[src/rtl/riscv_mem_pkg.sv]
// riscv_mem_pkg: SRAM geometry shared by the data-memory path, plus the layout of one response entry {err, rdata}
package riscv_mem_pkg;
  localparam int SRAM_DEPTH_WORDS = 1024;
  localparam int SRAM_AW = 10;
  localparam logic [31:0] SRAM_BASE = 32'h0;
  typedef struct packed {
    logic err;
    logic [31:0] rdata;
  } rsp_entry_t;
endpackage

[src/rtl/sram_rsp_fifo.sv]
// sram_rsp_fifo: synchronous FIFO holding bridge responses; push and pop may happen together even when full
// Ports: clk, rst_n (sync, active-low), push/din in, pop in, dout = head entry, count/full/empty status
module sram_rsp_fifo
  import riscv_mem_pkg::*;
#(
  parameter int DEPTH = 2,
  parameter int W = $bits(rsp_entry_t),
  localparam int CW = $clog2(DEPTH + 1)
) (
  input  logic          clk,
  input  logic          rst_n,
  input  logic          push,
  input  logic [W-1:0]  din,
  input  logic          pop,
  output logic [W-1:0]  dout,
  output logic [CW-1:0] count,
  output logic          full,
  output logic          empty
);
  localparam int PW = DEPTH > 1 ? $clog2(DEPTH) : 1;
  logic [W-1:0] mem_q [DEPTH];
  logic [PW-1:0] wr_q, wr_d, rd_q, rd_d;
  logic [CW-1:0] cnt_q, cnt_d;
  function automatic logic [PW-1:0] inc(input logic [PW-1:0] p);
    return p == PW'(DEPTH - 1) ? '0 : p + 1'b1;
  endfunction
  always_comb begin
    wr_d = push ? inc(wr_q) : wr_q;
    rd_d = pop ? inc(rd_q) : rd_q;
    cnt_d = cnt_q + CW'(push) - CW'(pop);
  end
  always_ff @(posedge clk) begin
    if (!rst_n) begin
      wr_q <= '0;
      rd_q <= '0;
      cnt_q <= '0;
    end else begin
      wr_q <= wr_d;
      rd_q <= rd_d;
      cnt_q <= cnt_d;
    end
  end
  always_ff @(posedge clk) if (push) mem_q[wr_q] <= din;
  assign dout = mem_q[rd_q];
  assign count = cnt_q;
  assign full = cnt_q == CW'(DEPTH);
  assign empty = cnt_q == '0;
endmodule

[src/rtl/sram_bus_bridge.sv]
// sram_bus_bridge: valid/ready bridge from the core data port to a 1-cycle-latency SRAM wrapper, in-order buffered responses
// Ports: clk, rst_n (sync, active-low); req_* request channel in; rsp_* response channel out;
//        sram_cs/we/be/addr/din to the wrapper, sram_dout back from it one cycle after a read.
// Optional: define SRAM_BRIDGE_ERR_EN to flag misaligned or out-of-window requests (no SRAM access, rsp_err=1).
module sram_bus_bridge
  import riscv_mem_pkg::*;
#(
  parameter logic [31:0] BASE_ADDR = SRAM_BASE,
  parameter int DEPTH_WORDS = SRAM_DEPTH_WORDS,
  parameter int RSP_DEPTH = 2,
  localparam int AW = $clog2(DEPTH_WORDS),
  localparam int CW = $clog2(RSP_DEPTH + 1)
) (
  input  logic          clk,
  input  logic          rst_n,
  input  logic          req_valid,
  output logic          req_ready,
  input  logic          req_we,
  input  logic [31:0]   req_addr,
  input  logic [31:0]   req_wdata,
  input  logic [3:0]    req_wstrb,
  output logic          rsp_valid,
  input  logic          rsp_ready,
  output logic [31:0]   rsp_rdata,
  output logic          rsp_err,
  output logic          sram_cs,
  output logic          sram_we,
  output logic [3:0]    sram_be,
  output logic [AW-1:0] sram_addr,
  output logic [31:0]   sram_din,
  input  logic [31:0]   sram_dout
);
  logic [31:0] off;
  logic bad, accept, pop;
  logic infl_q, infl_d, infl_rd_q, infl_rd_d, infl_err_q, infl_err_d;
  logic [CW-1:0] count;
  logic empty;
  rsp_entry_t push_e, head;
  assign off = req_addr - BASE_ADDR;
`ifdef SRAM_BRIDGE_ERR_EN
  assign bad = |req_addr[1:0] | (off >= 32'(DEPTH_WORDS * 4));
`else
  assign bad = 1'b0;
`endif
  assign rsp_valid = rst_n & ~empty;
  assign pop = rsp_valid & rsp_ready;
  // the in-flight slot counts as occupied so its capture can never overflow the buffer
  assign req_ready = rst_n & ((({1'b0, count} + (CW + 1)'(infl_q)) < (CW + 1)'(RSP_DEPTH)) | pop);
  assign accept = req_valid & req_ready;
  assign sram_cs = accept & ~bad;
  assign sram_we = req_we;
  assign sram_be = req_we ? req_wstrb : 4'h0;
  assign sram_addr = off[AW+1:2];
  assign sram_din = req_wdata;
  always_comb begin
    infl_d = accept;
    infl_rd_d = accept & ~req_we & ~bad;
    infl_err_d = accept & bad;
    push_e.err = infl_err_q;
    push_e.rdata = infl_rd_q ? sram_dout : '0;
  end
  always_ff @(posedge clk) begin
    if (!rst_n) begin
      infl_q <= 1'b0;
      infl_rd_q <= 1'b0;
      infl_err_q <= 1'b0;
    end else begin
      infl_q <= infl_d;
      infl_rd_q <= infl_rd_d;
      infl_err_q <= infl_err_d;
    end
  end
  sram_rsp_fifo #(.DEPTH(RSP_DEPTH), .W($bits(rsp_entry_t))) u_fifo (
    .clk(clk),
    .rst_n(rst_n),
    .push(infl_q),
    .din(push_e),
    .pop(pop),
    .dout(head),
    .count(count),
    .full(),
    .empty(empty)
  );
  assign rsp_rdata = rsp_valid ? head.rdata : '0;
  assign rsp_err = rsp_valid & head.err;
endmodule

[config.mk]
export PLATFORM = asap7
export DESIGN_NAME = sram_bus_bridge
export DESIGN_NICKNAME = d
export VERILOG_FILES = /design/src/rtl/riscv_mem_pkg.sv /design/src/rtl/sram_rsp_fifo.sv /design/src/rtl/sram_bus_bridge.sv
export SDC_FILE = /design/constraint.sdc
export NUM_CORES = 1
export LEC_CHECK = 0
export ABC_AREA = 1
export BUFFER_PORTS_ARGS = -buffer_cell BUFx4_ASAP7_75t_R
export CORE_MARGIN = 2.5
export CORE_UTILIZATION = 40
export CORNER = TC
export CTS_BUF_LIST = BUFx16f_ASAP7_75t_R
export DETAILED_ROUTE_END_ITERATION = 6
export GPL_TIMING_DRIVEN = 0
export PLACE_DENSITY = 0.82
export SYNTH_ARGS = -nofsm -noshare
export SYNTH_HDL_FRONTEND = slang
export SYNTH_SLANG_ARGS = --single-unit
export TNS_END_PERCENT = 5
[constraint.sdc]
# times in ps, capacitances in fF
create_clock -name clk -period 210 [get_ports clk]
set_input_delay 21 -clock clk [delete_from_list [all_inputs] [get_ports clk]]
set_output_delay 21 -clock clk [all_outputs]
set_load 2 [all_outputs]
==> results of run 1 <==
-- power breakdown --
part / switching, mW / internal [mW]
Sequential: 0.0195 / 0.466
Combinational: 0.0963 / 0.114
Clock: 0.188 / 0.338
Total: 0.303 / 0.918
-- per-layer routing --
| layer | up-vias | track usage (%) | part of all wire [%] |
|---|---|---|---|
| M6 | 0 | 0 | 0 |
| M7 | - | 0 | 0 |
| M3 | 300 | 10.2 | 37 |
| M4 | 90 | 5.60 | 19 |
| M1 | 1716 | - | - |
| M5 | 0 | 3.91 | 10 |
| M2 | 2058 | 11.6 | 33 |
-- sequential cells by signal, indices dropped and copies added, names as in the netlist, named ones only --
register	count
infl_q	1
u_fifo.count	2
infl_rd_q	1
u_fifo.wr_q	1
u_fifo.rd_q	1
u_fifo.mem_q	64
-- cell usage after synthesis (all sizes together) --
| library cell | n | area, um^2 |
|---|---|---|
| OA21 | 2 | 0.204 |
| AND3 | 66 | 5.77 |
| OA211 | 2 | 0.233 |
| AOI21 | 2 | 0.233 |
| AO21 | 97 | 8.49 |
| NOR2 | 38 | 3.32 |
| OAI21 | 2 | 0.233 |
| NAND2 | 2 | 0.175 |
| XOR2 | 1 | 0.175 |
| AND4 | 1 | 0.102 |
| TIELO | 1 | 0.0437 |
| DFFHQN | 71 | 20.7 |
| AND2 | 40 | 3.50 |
| BUF | 72 | 5.31 |
| INV | 73 | 3.21 |
-- logic make-up after synthesis --
kind of cell    Yosys count
compound gates          105
other cells               1
xor+xnor                  1
simple gates            147
flops                    71
buf+inv                 145
-- critical path: cells and delay by family, from the launching register on --
family | cells | cell delay (ps)
AO/OA/AOI/OAI | 1 | 23
flip-flops | 1 | 53
buffers and inverters | 3 | 79
AND/OR/NAND/NOR | 2 | 31
-- timing repair --
| action | 4_1_cts | 5_1_grt |
|---|---|---|
| setup buffers | 4 | 1 |
| hold buffers | 0 | 0 |
| pin swaps | 1 | 3 |
| endpoints found under the setup margin | 95 | 97 |
| resized for setup | 22 | 2 |
-- how the worst max path moves through the flow --
| stage | depth (start not counted) | slack [ps] | endpoint |
|---|---|---|---|
| 6_report | 6 | -51 | rsp_rdata[30] |
| 5_1_grt | 6 | -57 | rsp_rdata[30] |
| 4_1_cts | 6 | -48 | rsp_rdata[30] |
| 3_5_place_dp | 6 | -22 | rsp_rdata[7] |
| 3_3_place_gp | 6 | -21 | rsp_rdata[3] |
| 2_1_floorplan | 4 | 11 | u_fifo.mem_q[1][10] |
-- final cells by class --
class | instances | area [um^2]
multi-input cells | 253 | 22.6
fillers | 691 | 53.4
tie cells | 1 | 0.0437
repair buffers | 127 | 13.0
flip-flops and latches | 71 | 20.7
plain buffers | 72 | 5.90
well taps | 82 | 2.39
inverters | 73 | 3.22
clock buffers | 10 | 3.21
clock inverters | 6 | 0.496
-- stage by stage --
step | TNS (ps) | util (%) | cell area, um^2
finish | -1921 | 57.2 | 71.5
global route | -2569 | 57.2 | 71.5
CTS | -1837 | 57.1 | 71.4
detailed placement | -1278 | 53.3 | 66.5
global placement | -1148 | 53.3 | 66.5
floorplan | 0 | - | 51.7
==> flow_summary.json, run 1 <==
{
  "avgViaCountPerCell": 5.99,
  "cpMostUsedCell": "BUFx6f",
  "min_path_cells": 2,
  "num_vias": 4164,
  "grt_max_degree": 14,
  "powerDensity_nw_per_um2": 17100,
  "final_common_cell": "BUFx4",
  "synth_seq_cells": 71,
  "drc": 0,
  "gp_congestion": 0.523,
  "dp_hpwl_mm": 1.16,
  "cts_tree": "built",
  "finalSetupViolCount": 88,
  "wl_m4_um": 266,
  "synthesis.instances": 470,
  "drt_iter0_markers": 65,
  "drt-pass1-iter-count": 3,
  "drive_above_1_share_pct": 42.9,
  "leakage_nw": 78.4,
  "max_clock_freq_mhz": 3830,
  "min_to": "infl_q",
  "cts_buffers": 9,
  "rsz0062_at_grt": "true",
  "wire_per_inst_um": 2.02,
  "finalCritPeriodShare_pct": 124,
  "core_area_um2": 125,
  "timing.rr.end": "u_fifo.mem_q[0][31]",
  "violations": "setup timing",
  "synth.avg_cell_area_um2": 0.110,
  "totalWireLength_mm": 1.41,
  "synthAdderAreaFrac_pct": 0,
  "clock-root-buffer": "BUFx16f",
  "synthDistinctLibCells": 17,
  "die_h_um": 16.4,
  "critPathMaxFanout": 10,
  "min_from": "req_valid",
  "hold_path_class": "in -> reg",
  "drv_cap": 0,
  "slew_violations": 0,
  "layoutNonFillerInstCount": 695,
  "crit_arrival_ps": 240,
  "grt_pass1_wl_mm": 2.11,
  "period_minus_slack_ps": 261,
  "wl_m3_um": 526,
  "most-common-layout-cells": "BUFx4 (119), AO21x1 (97), INVx1 (71), DFFHQNx1 (71), AND3x1 (66)",
  "synth_area_um2": 51.7,
  "slowest_delay_ps": 53,
  "drtAntennaViolNets": 0,
  "die_area_um2": 268,
  "status": "complete, but fails checks",
  "rows": 41,
  "io_pins": 188,
  "post_synth_xor_area_fraction_pct": 0.338,
  "relSlewSlack_pct": 76.8,
  "h-tree-depth": 3,
  "tightest_slew_ps": 74.4,
  "r2r-start": "infl_q",
  "cts_max_path_buffers": 2,
  "grt_pass1_vias": 4059,
  "worstSetupPathType": "reg -> out",
  "dieWidth_um": 16.4,
  "overflow": 0,
  "fin_skew_ps": 5.82,
  "clk_latency_ps": 49,
  "track_usage_pct": 6.23,
  "pre_cts_ws_ps": -22.3,
  "clock-sinks": 71,
  "cp_slowest_cell": "DFFHQNx1",
  "synth-simple-area-share_pct": 24.9,
  "wl_m2_um": 471,
  "synth_comb_area_leader": "simple AND/OR/NAND/NOR gates",
  "ir_drop_mv": 8.78,
  "total_power_mw": 1.22,
  "finalHoldWorstSlack_ps": 2.91,
  "initial_utilization_pct": 41.4,
  "ys_seq_area_share_pct": 40.0,
  "place_inst": 674,
  "cp-end-kind": "output port",
  "final_nets": 713,
  "hold_violations": 0,
  "reg2reg_slack_ps": -12,
  "required_ps": 189,
  "clk_pin_slew_worst_paths_ps": 12,
  "area_delta_synth_final_pct": 38.3,
  "n_antenna_cell": 0,
  "worstSetupStartpointType": "register",
  "yosys_warnings": 1,
  "port_buffers": 122,
  "finalWorstSetupSlack_ps": -50.9,
  "syn_nets": 575,
  "worstRegToRegCells": 4,
  "crit_chain": "BUFx6f > BUFx6f > NOR2x1 > AO21x1 > AND2x2 > BUFx4",
  "synth_compound_area_share_pct": 18.2
}
(Power assumes the default switching activity.)
==> run 2: changes to the inputs <==
Settings changed: CTS_BUF_LIST BUFx16f_ASAP7_75t_R to BUFx8_ASAP7_75t_R, PLACE_DENSITY 0.82 to 0.77.
==> flow_summary.json, run 2 (synthesis results as in run 1) <==
{
  "min_path_cells": 3,
  "worstRegToRegCells": 4,
  "required_ps": 189,
  "avgViaCountPerCell": 6.02,
  "largest_reg_flops": 64,
  "core_area_um2": 125,
  "final_common_cell": "BUFx4",
  "finalCritPeriodShare_pct": 126,
  "num_vias": 4199,
  "period_minus_slack_ps": 266,
  "gp_congestion": 0.530,
  "status": "complete, but fails checks",
  "worstSetupStartpointType": "register",
  "most-common-layout-cells": "BUFx4 (119), AO21x1 (97), INVx1 (73), DFFHQNx1 (71), AND3x1 (66)",
  "drtAntennaViolNets": 0,
  "highest_layer": "M5",
  "drt-pass1-iter-count": 4,
  "nFillCells": 692,
  "place_inst": 674,
  "cp-end-kind": "output port",
  "cts_buffers": 9,
  "total_power_mw": 1.02,
  "reg2reg_slack_ps": -13,
  "cp_slowest_cell": "DFFHQNx1",
  "max_clock_freq_mhz": 3760,
  "fin_skew_ps": 2.79,
  "final_nets": 716,
  "min_to": "u_fifo.mem_q[0][7]",
  "wl_m2_um": 488,
  "grt_max_degree": 12,
  "clock-sinks": 71,
  "die_area_um2": 268,
  "crit_chain": "OA211x2 > AO21x1 > AND2x2 > BUFx4",
  "finalSetupViolCount": 96,
  "ir_drop_mv": 6.69,
  "n_antenna_cell": 0,
  "dieWidth_um": 16.4,
  "h-tree-depth": 3,
  "clk_latency_ps": 53,
  "rows": 41,
  "slowest_delay_ps": 72,
  "slew_violations": 0,
  "totalWireLength_mm": 1.44,
  "io_pins": 188,
  "top_register": "u_fifo.mem_q",
  "drive_above_1_share_pct": 42.7,
  "area_delta_synth_final_pct": 35.8,
  "grt_pass1_vias": 4184,
  "cts_tree": "built",
  "dp_hpwl_mm": 1.17,
  "critPathMaxFanout": 5,
  "min_from": "sram_dout[7]",
  "track_usage_pct": 6.37,
  "overflow": 0,
  "worstSetupPathType": "reg -> out",
  "wl_m4_um": 252,
  "die_h_um": 16.4,
  "clock-root-buffer": "BUFx8",
  "grt_pass1_wl_mm": 2.14,
  "tightest_slew_ps": 69.3,
  "hold_violations": 0,
  "leakage_nw": 76.0,
  "finalWorstSetupSlack_ps": -55.6,
  "crit_arrival_ps": 245,
  "clk_pin_slew_worst_paths_ps": 15,
  "timing.rr.end": "u_fifo.mem_q[0][27]",
  "drv_cap": 0,
  "port_buffers": 122,
  "rsz0062_at_grt": "true",
  "violations": "setup timing",
  "drt_iter0_markers": 60,
  "wire_per_inst_um": 2.06,
  "cts_max_path_buffers": 2,
  "powerDensity_nw_per_um2": 14500,
  "drc": 0,
  "relSlewSlack_pct": 78.3,
  "hold_path_class": "in -> reg",
  "layoutNonFillerInstCount": 698,
  "initial_utilization_pct": 41.4,
  "wl_m3_um": 549,
  "r2r-start": "infl_q"
}
==> run 2: changes by cell type in the layout (fill, tap and decap cells not counted), sizes merged <==
| cell | previous run | this run |
|---|---|---|
| BUF | 209 | 213 |
| INV | 79 | 78 |
==> run 2: cell type report <==
type | count | area, um^2 | area share (%)
clock buffer | 11 | 1.92 | 2.74
tap | 82 | 2.39 | 3.40
multi-input combinational | 253 | 22.5 | 32.0
inverter | 73 | 3.22 | 4.59
tie | 1 | 0.0437 | 0.0623
timing repair buffer | 130 | 13.2 | 18.8
clock inverter | 5 | 0.292 | 0.415
buffer | 72 | 5.92 | 8.43
sequential | 71 | 20.7 | 29.5
==> run 2: worst max-delay path, delay by kind of cell (launching register included) <==
family,cells,cell delay [ps]
compound gates,2,70
buf+inv,1,26
flops,1,72
simple gates,1,22
==> run 2: stage by stage <==
stage / hold slack [ps] / TNS, ps / worst slack, ps / util [%] / area (um^2)
finish: 10.1 / -2224 / -55.6 / 56.2 / 70.2
global route: 7.99 / -2907 / -63.4 / 56.2 / 70.2
CTS: 9.35 / -2156 / -55.8 / 56.1 / 70.0
detailed placement: 54.7 / -1409 / -22.8 / 53.3 / 66.5
global placement: 54.1 / -1316 / -21.2 / 53.3 / 66.5
floorplan: 21.9 / 0 / 11.0 / - / 51.7
==> run 2: where the power goes <==
| part | leakage [nW] | internal [mW] | switching [mW] | total, mW |
|---|---|---|---|---|
| logic | 57.4 | 0.115 | 0.0975 | 0.212 |
| registers | 15.7 | 0.463 | 0.0190 | 0.482 |
| clock network | 2.88 | 0.183 | 0.142 | 0.325 |
| total | 76.0 | 0.761 | 0.258 | 1.02 |
==> run 2: worst max path at each step <==
stage / startpoint / endpoint / slack (ps) / depth (start not counted)
2_1_floorplan: infl_q / u_fifo.mem_q[1][10] / 11 / 4
3_3_place_gp: register / rsp_rdata[17] / -21 / 6
3_5_place_dp: register / rsp_rdata[3] / -23 / 6
4_1_cts: register / rsp_rdata[28] / -56 / 6
5_1_grt: register / rsp_rdata[3] / -63 / 6
6_report: infl_q / sram_cs / -56 / 4
==> run 2: layer usage <==
metal  track usage [%]  up-vias
M4                5.16      101
M5                4.20        0
M3                10.7      296
M2                11.8     2081
M1                   -     1721
M6                   0        0
M7                   0        -
==> run 2: what timing repair did <==
action | in CTS | in global routing
endpoints found under the setup margin | 95 | 97
resized for setup | 20 | 5
endpoints found under the hold margin | 5 | 0
pin swaps | 1 | 0
hold buffers | 3 | 0
setup buffers | 4 | 1
==> run 3: changes to the inputs <==
Settings changed: CORE_UTILIZATION 40 to 50, PLACE_DENSITY 0.77 to 0.89.
==> flow_summary.json, run 3 (synthesis results as in run 1) <==
{
  "status": "complete, but fails checks",
  "violations": "setup timing",
  "cp_slowest_cell": "DFFHQNx1",
  "leakage_nw": 77.1,
  "hold_violations": 0,
  "grt_pass1_wl_mm": 2.14,
  "power.internal_mw": 0.775,
  "dieWidth_um": 15.2,
  "gp_congestion": 0.537,
  "tightest_slew_ps": 69.7,
  "final_cell_area_um2": 70.4,
  "drt-pass1-iter-count": 4,
  "track_usage_pct": 7.40,
  "dp_hpwl_mm": 1.14,
  "crit_arrival_ps": 245,
  "die_area_um2": 230,
  "fin_skew_ps": 2.42,
  "finalSetupViolCount": 35,
  "finalCritPeriodShare_pct": 127,
  "wl_m3_um": 592,
  "clk_pin_slew_worst_paths_ps": 14,
  "cts_buffers": 9,
  "num_vias": 4143,
  "clockPowerShare_pct": 32.1,
  "slowest_delay_ps": 64,
  "clk_latency_ps": 52,
  "overflow": 0,
  "wl_m2_um": 462,
  "worstSetupPathType": "reg -> out",
  "cts_tree": "built",
  "worstSetupStartpointType": "register",
  "cts_max_path_buffers": 2,
  "critPathMaxFanout": 4,
  "powerDensity_nw_per_um2": 14600,
  "initial_utilization_pct": 52.7,
  "avgViaCountPerCell": 6.03,
  "reg2reg_slack_ps": 5,
  "core_area_um2": 98.2,
  "top_register": "u_fifo.mem_q",
  "port_buffers": 122,
  "drive_above_1_share_pct": 42.8,
  "highest_layer": "M5",
  "die_h_um": 15.2,
  "rows": 36,
  "drc": 0,
  "drv_cap": 0,
  "clock-sinks": 71,
  "switching_share_pct": 24.8,
  "clock-root-buffer": "BUFx8",
  "pwr-share-comb_pct": 21.1,
  "finalWorstSetupSlack_ps": -56.0,
  "wire_per_inst_um": 2.10,
  "n_antenna_cell": 0,
  "relSlewSlack_pct": 78.2,
  "seqPwrFrac_pct": 46.8,
  "pre_cts_ws_ps": -23.1,
  "grt_max_degree": 11,
  "wl_m4_um": 244,
  "area_delta_synth_final_pct": 36.2,
  "max_clock_freq_mhz": 3760,
  "cp-end-kind": "output port",
  "rsz0062_at_grt": "true",
  "totalWireLength_mm": 1.44,
  "final_common_cell": "BUFx4",
  "largest_reg_flops": 64,
  "most-common-layout-cells": "BUFx4 (117), AO21x1 (97), INVx1 (73), DFFHQNx1 (71), AND3x1 (66)",
  "slew_violations": 0,
  "io_pins": 188,
  "ir_drop_mv": 5.70,
  "drtAntennaViolNets": 0,
  "required_ps": 189,
  "drt_iter0_markers": 48,
  "grt_pass1_vias": 4124,
  "crit_chain": "OA211x2 > AO21x1 > AND2x2 > BUFx4",
  "hold_path_class": "in -> reg",
  "period_minus_slack_ps": 266,
  "final_nets": 716,
  "h-tree-depth": 3,
  "switchingPower_mw": 0.255,
  "placed_cell_area_um2": 66.3
}
## run 3: cell count changes in the layout (fill, tap and decap cells not counted), sizes merged
cell   change
INV        -2
AOI21      +1
## run 3: metal layers
metal / global-route usage, % / vias to the layer above
M1: - / 1722
M2: 13.6 / 1995
M3: 12.7 / 332
M4: 5.82 / 94
M5: 4.77 / 0
M6: 0 / 0
M7: 0 / -
## run 3: final cells by class
type,instances,area [um^2]
fillers,540,27.8
multi-input cells,254,22.7
flip-flops and latches,71,20.7
repair buffers,129,13.2
plain buffers,72,6.15
inverters,73,3.24
clock buffers,12,2.10
well taps,72,2.10
clock inverters,3,0.131
tie cells,1,0.0437
## run 3: per-stage QoR
step | hold WS, ps | std cells | power (mW) | TNS [ps] | utilization, %
6_report | 3.32 | 687 | 1.03 | -1655 | 71.7
5_1_grt | 2.26 | 687 | 1.06 | -1957 | 71.7
3_5_place_dp | 54.7 | 664 | 0.698 | -1518 | 67.5
3_3_place_gp | 54.1 | 664 | 0.695 | -1215 | 67.5
4_1_cts | 1.45 | 686 | 1.03 | -1676 | 71.3
2_1_floorplan | 21.9 | 470 | 0.625 | 0 | -
## run 3: worst paths after layout
kind,start,to,cells after the start
max reg2reg,u_fifo.wr_q,u_fifo.mem_q[0][8],5
min,rst_n,u_fifo.count[0],3
min reg2reg,u_fifo.mem_q[0][26],u_fifo.mem_q[0][26],2
max,u_fifo.count[1],sram_cs,4
## run 3: power by group through the flow
stage | clock, mW | combinational, mW | sequential [mW]
final | 0.331 | 0.217 | 0.482
after global routing | 0.347 | 0.228 | 0.484
after CTS | 0.333 | 0.216 | 0.482
after detailed placement | 0 | 0.203 | 0.495
after global placement | 0 | 0.200 | 0.494
after floorplan | 0 | 0.132 | 0.493
## run 3: worst max-delay path: cells and delay by family (launching register included)
kind,cells,cell delay (ps)
AND/OR/NAND/NOR,1,24
AO/OA/AOI/OAI,2,78
flip-flops,1,64
buffers and inverters,1,26
## run 3: what timing repair did
item | 4_1_cts | 5_1_grt
gates cloned | 1 | 0
endpoints found under the hold margin | 5 | 0
setup buffers | 4 | 1
gates resized for setup | 31 | 11
pin swaps | 1 | 0
hold buffers | 2 | 0
endpoints found under the setup margin | 95 | 95
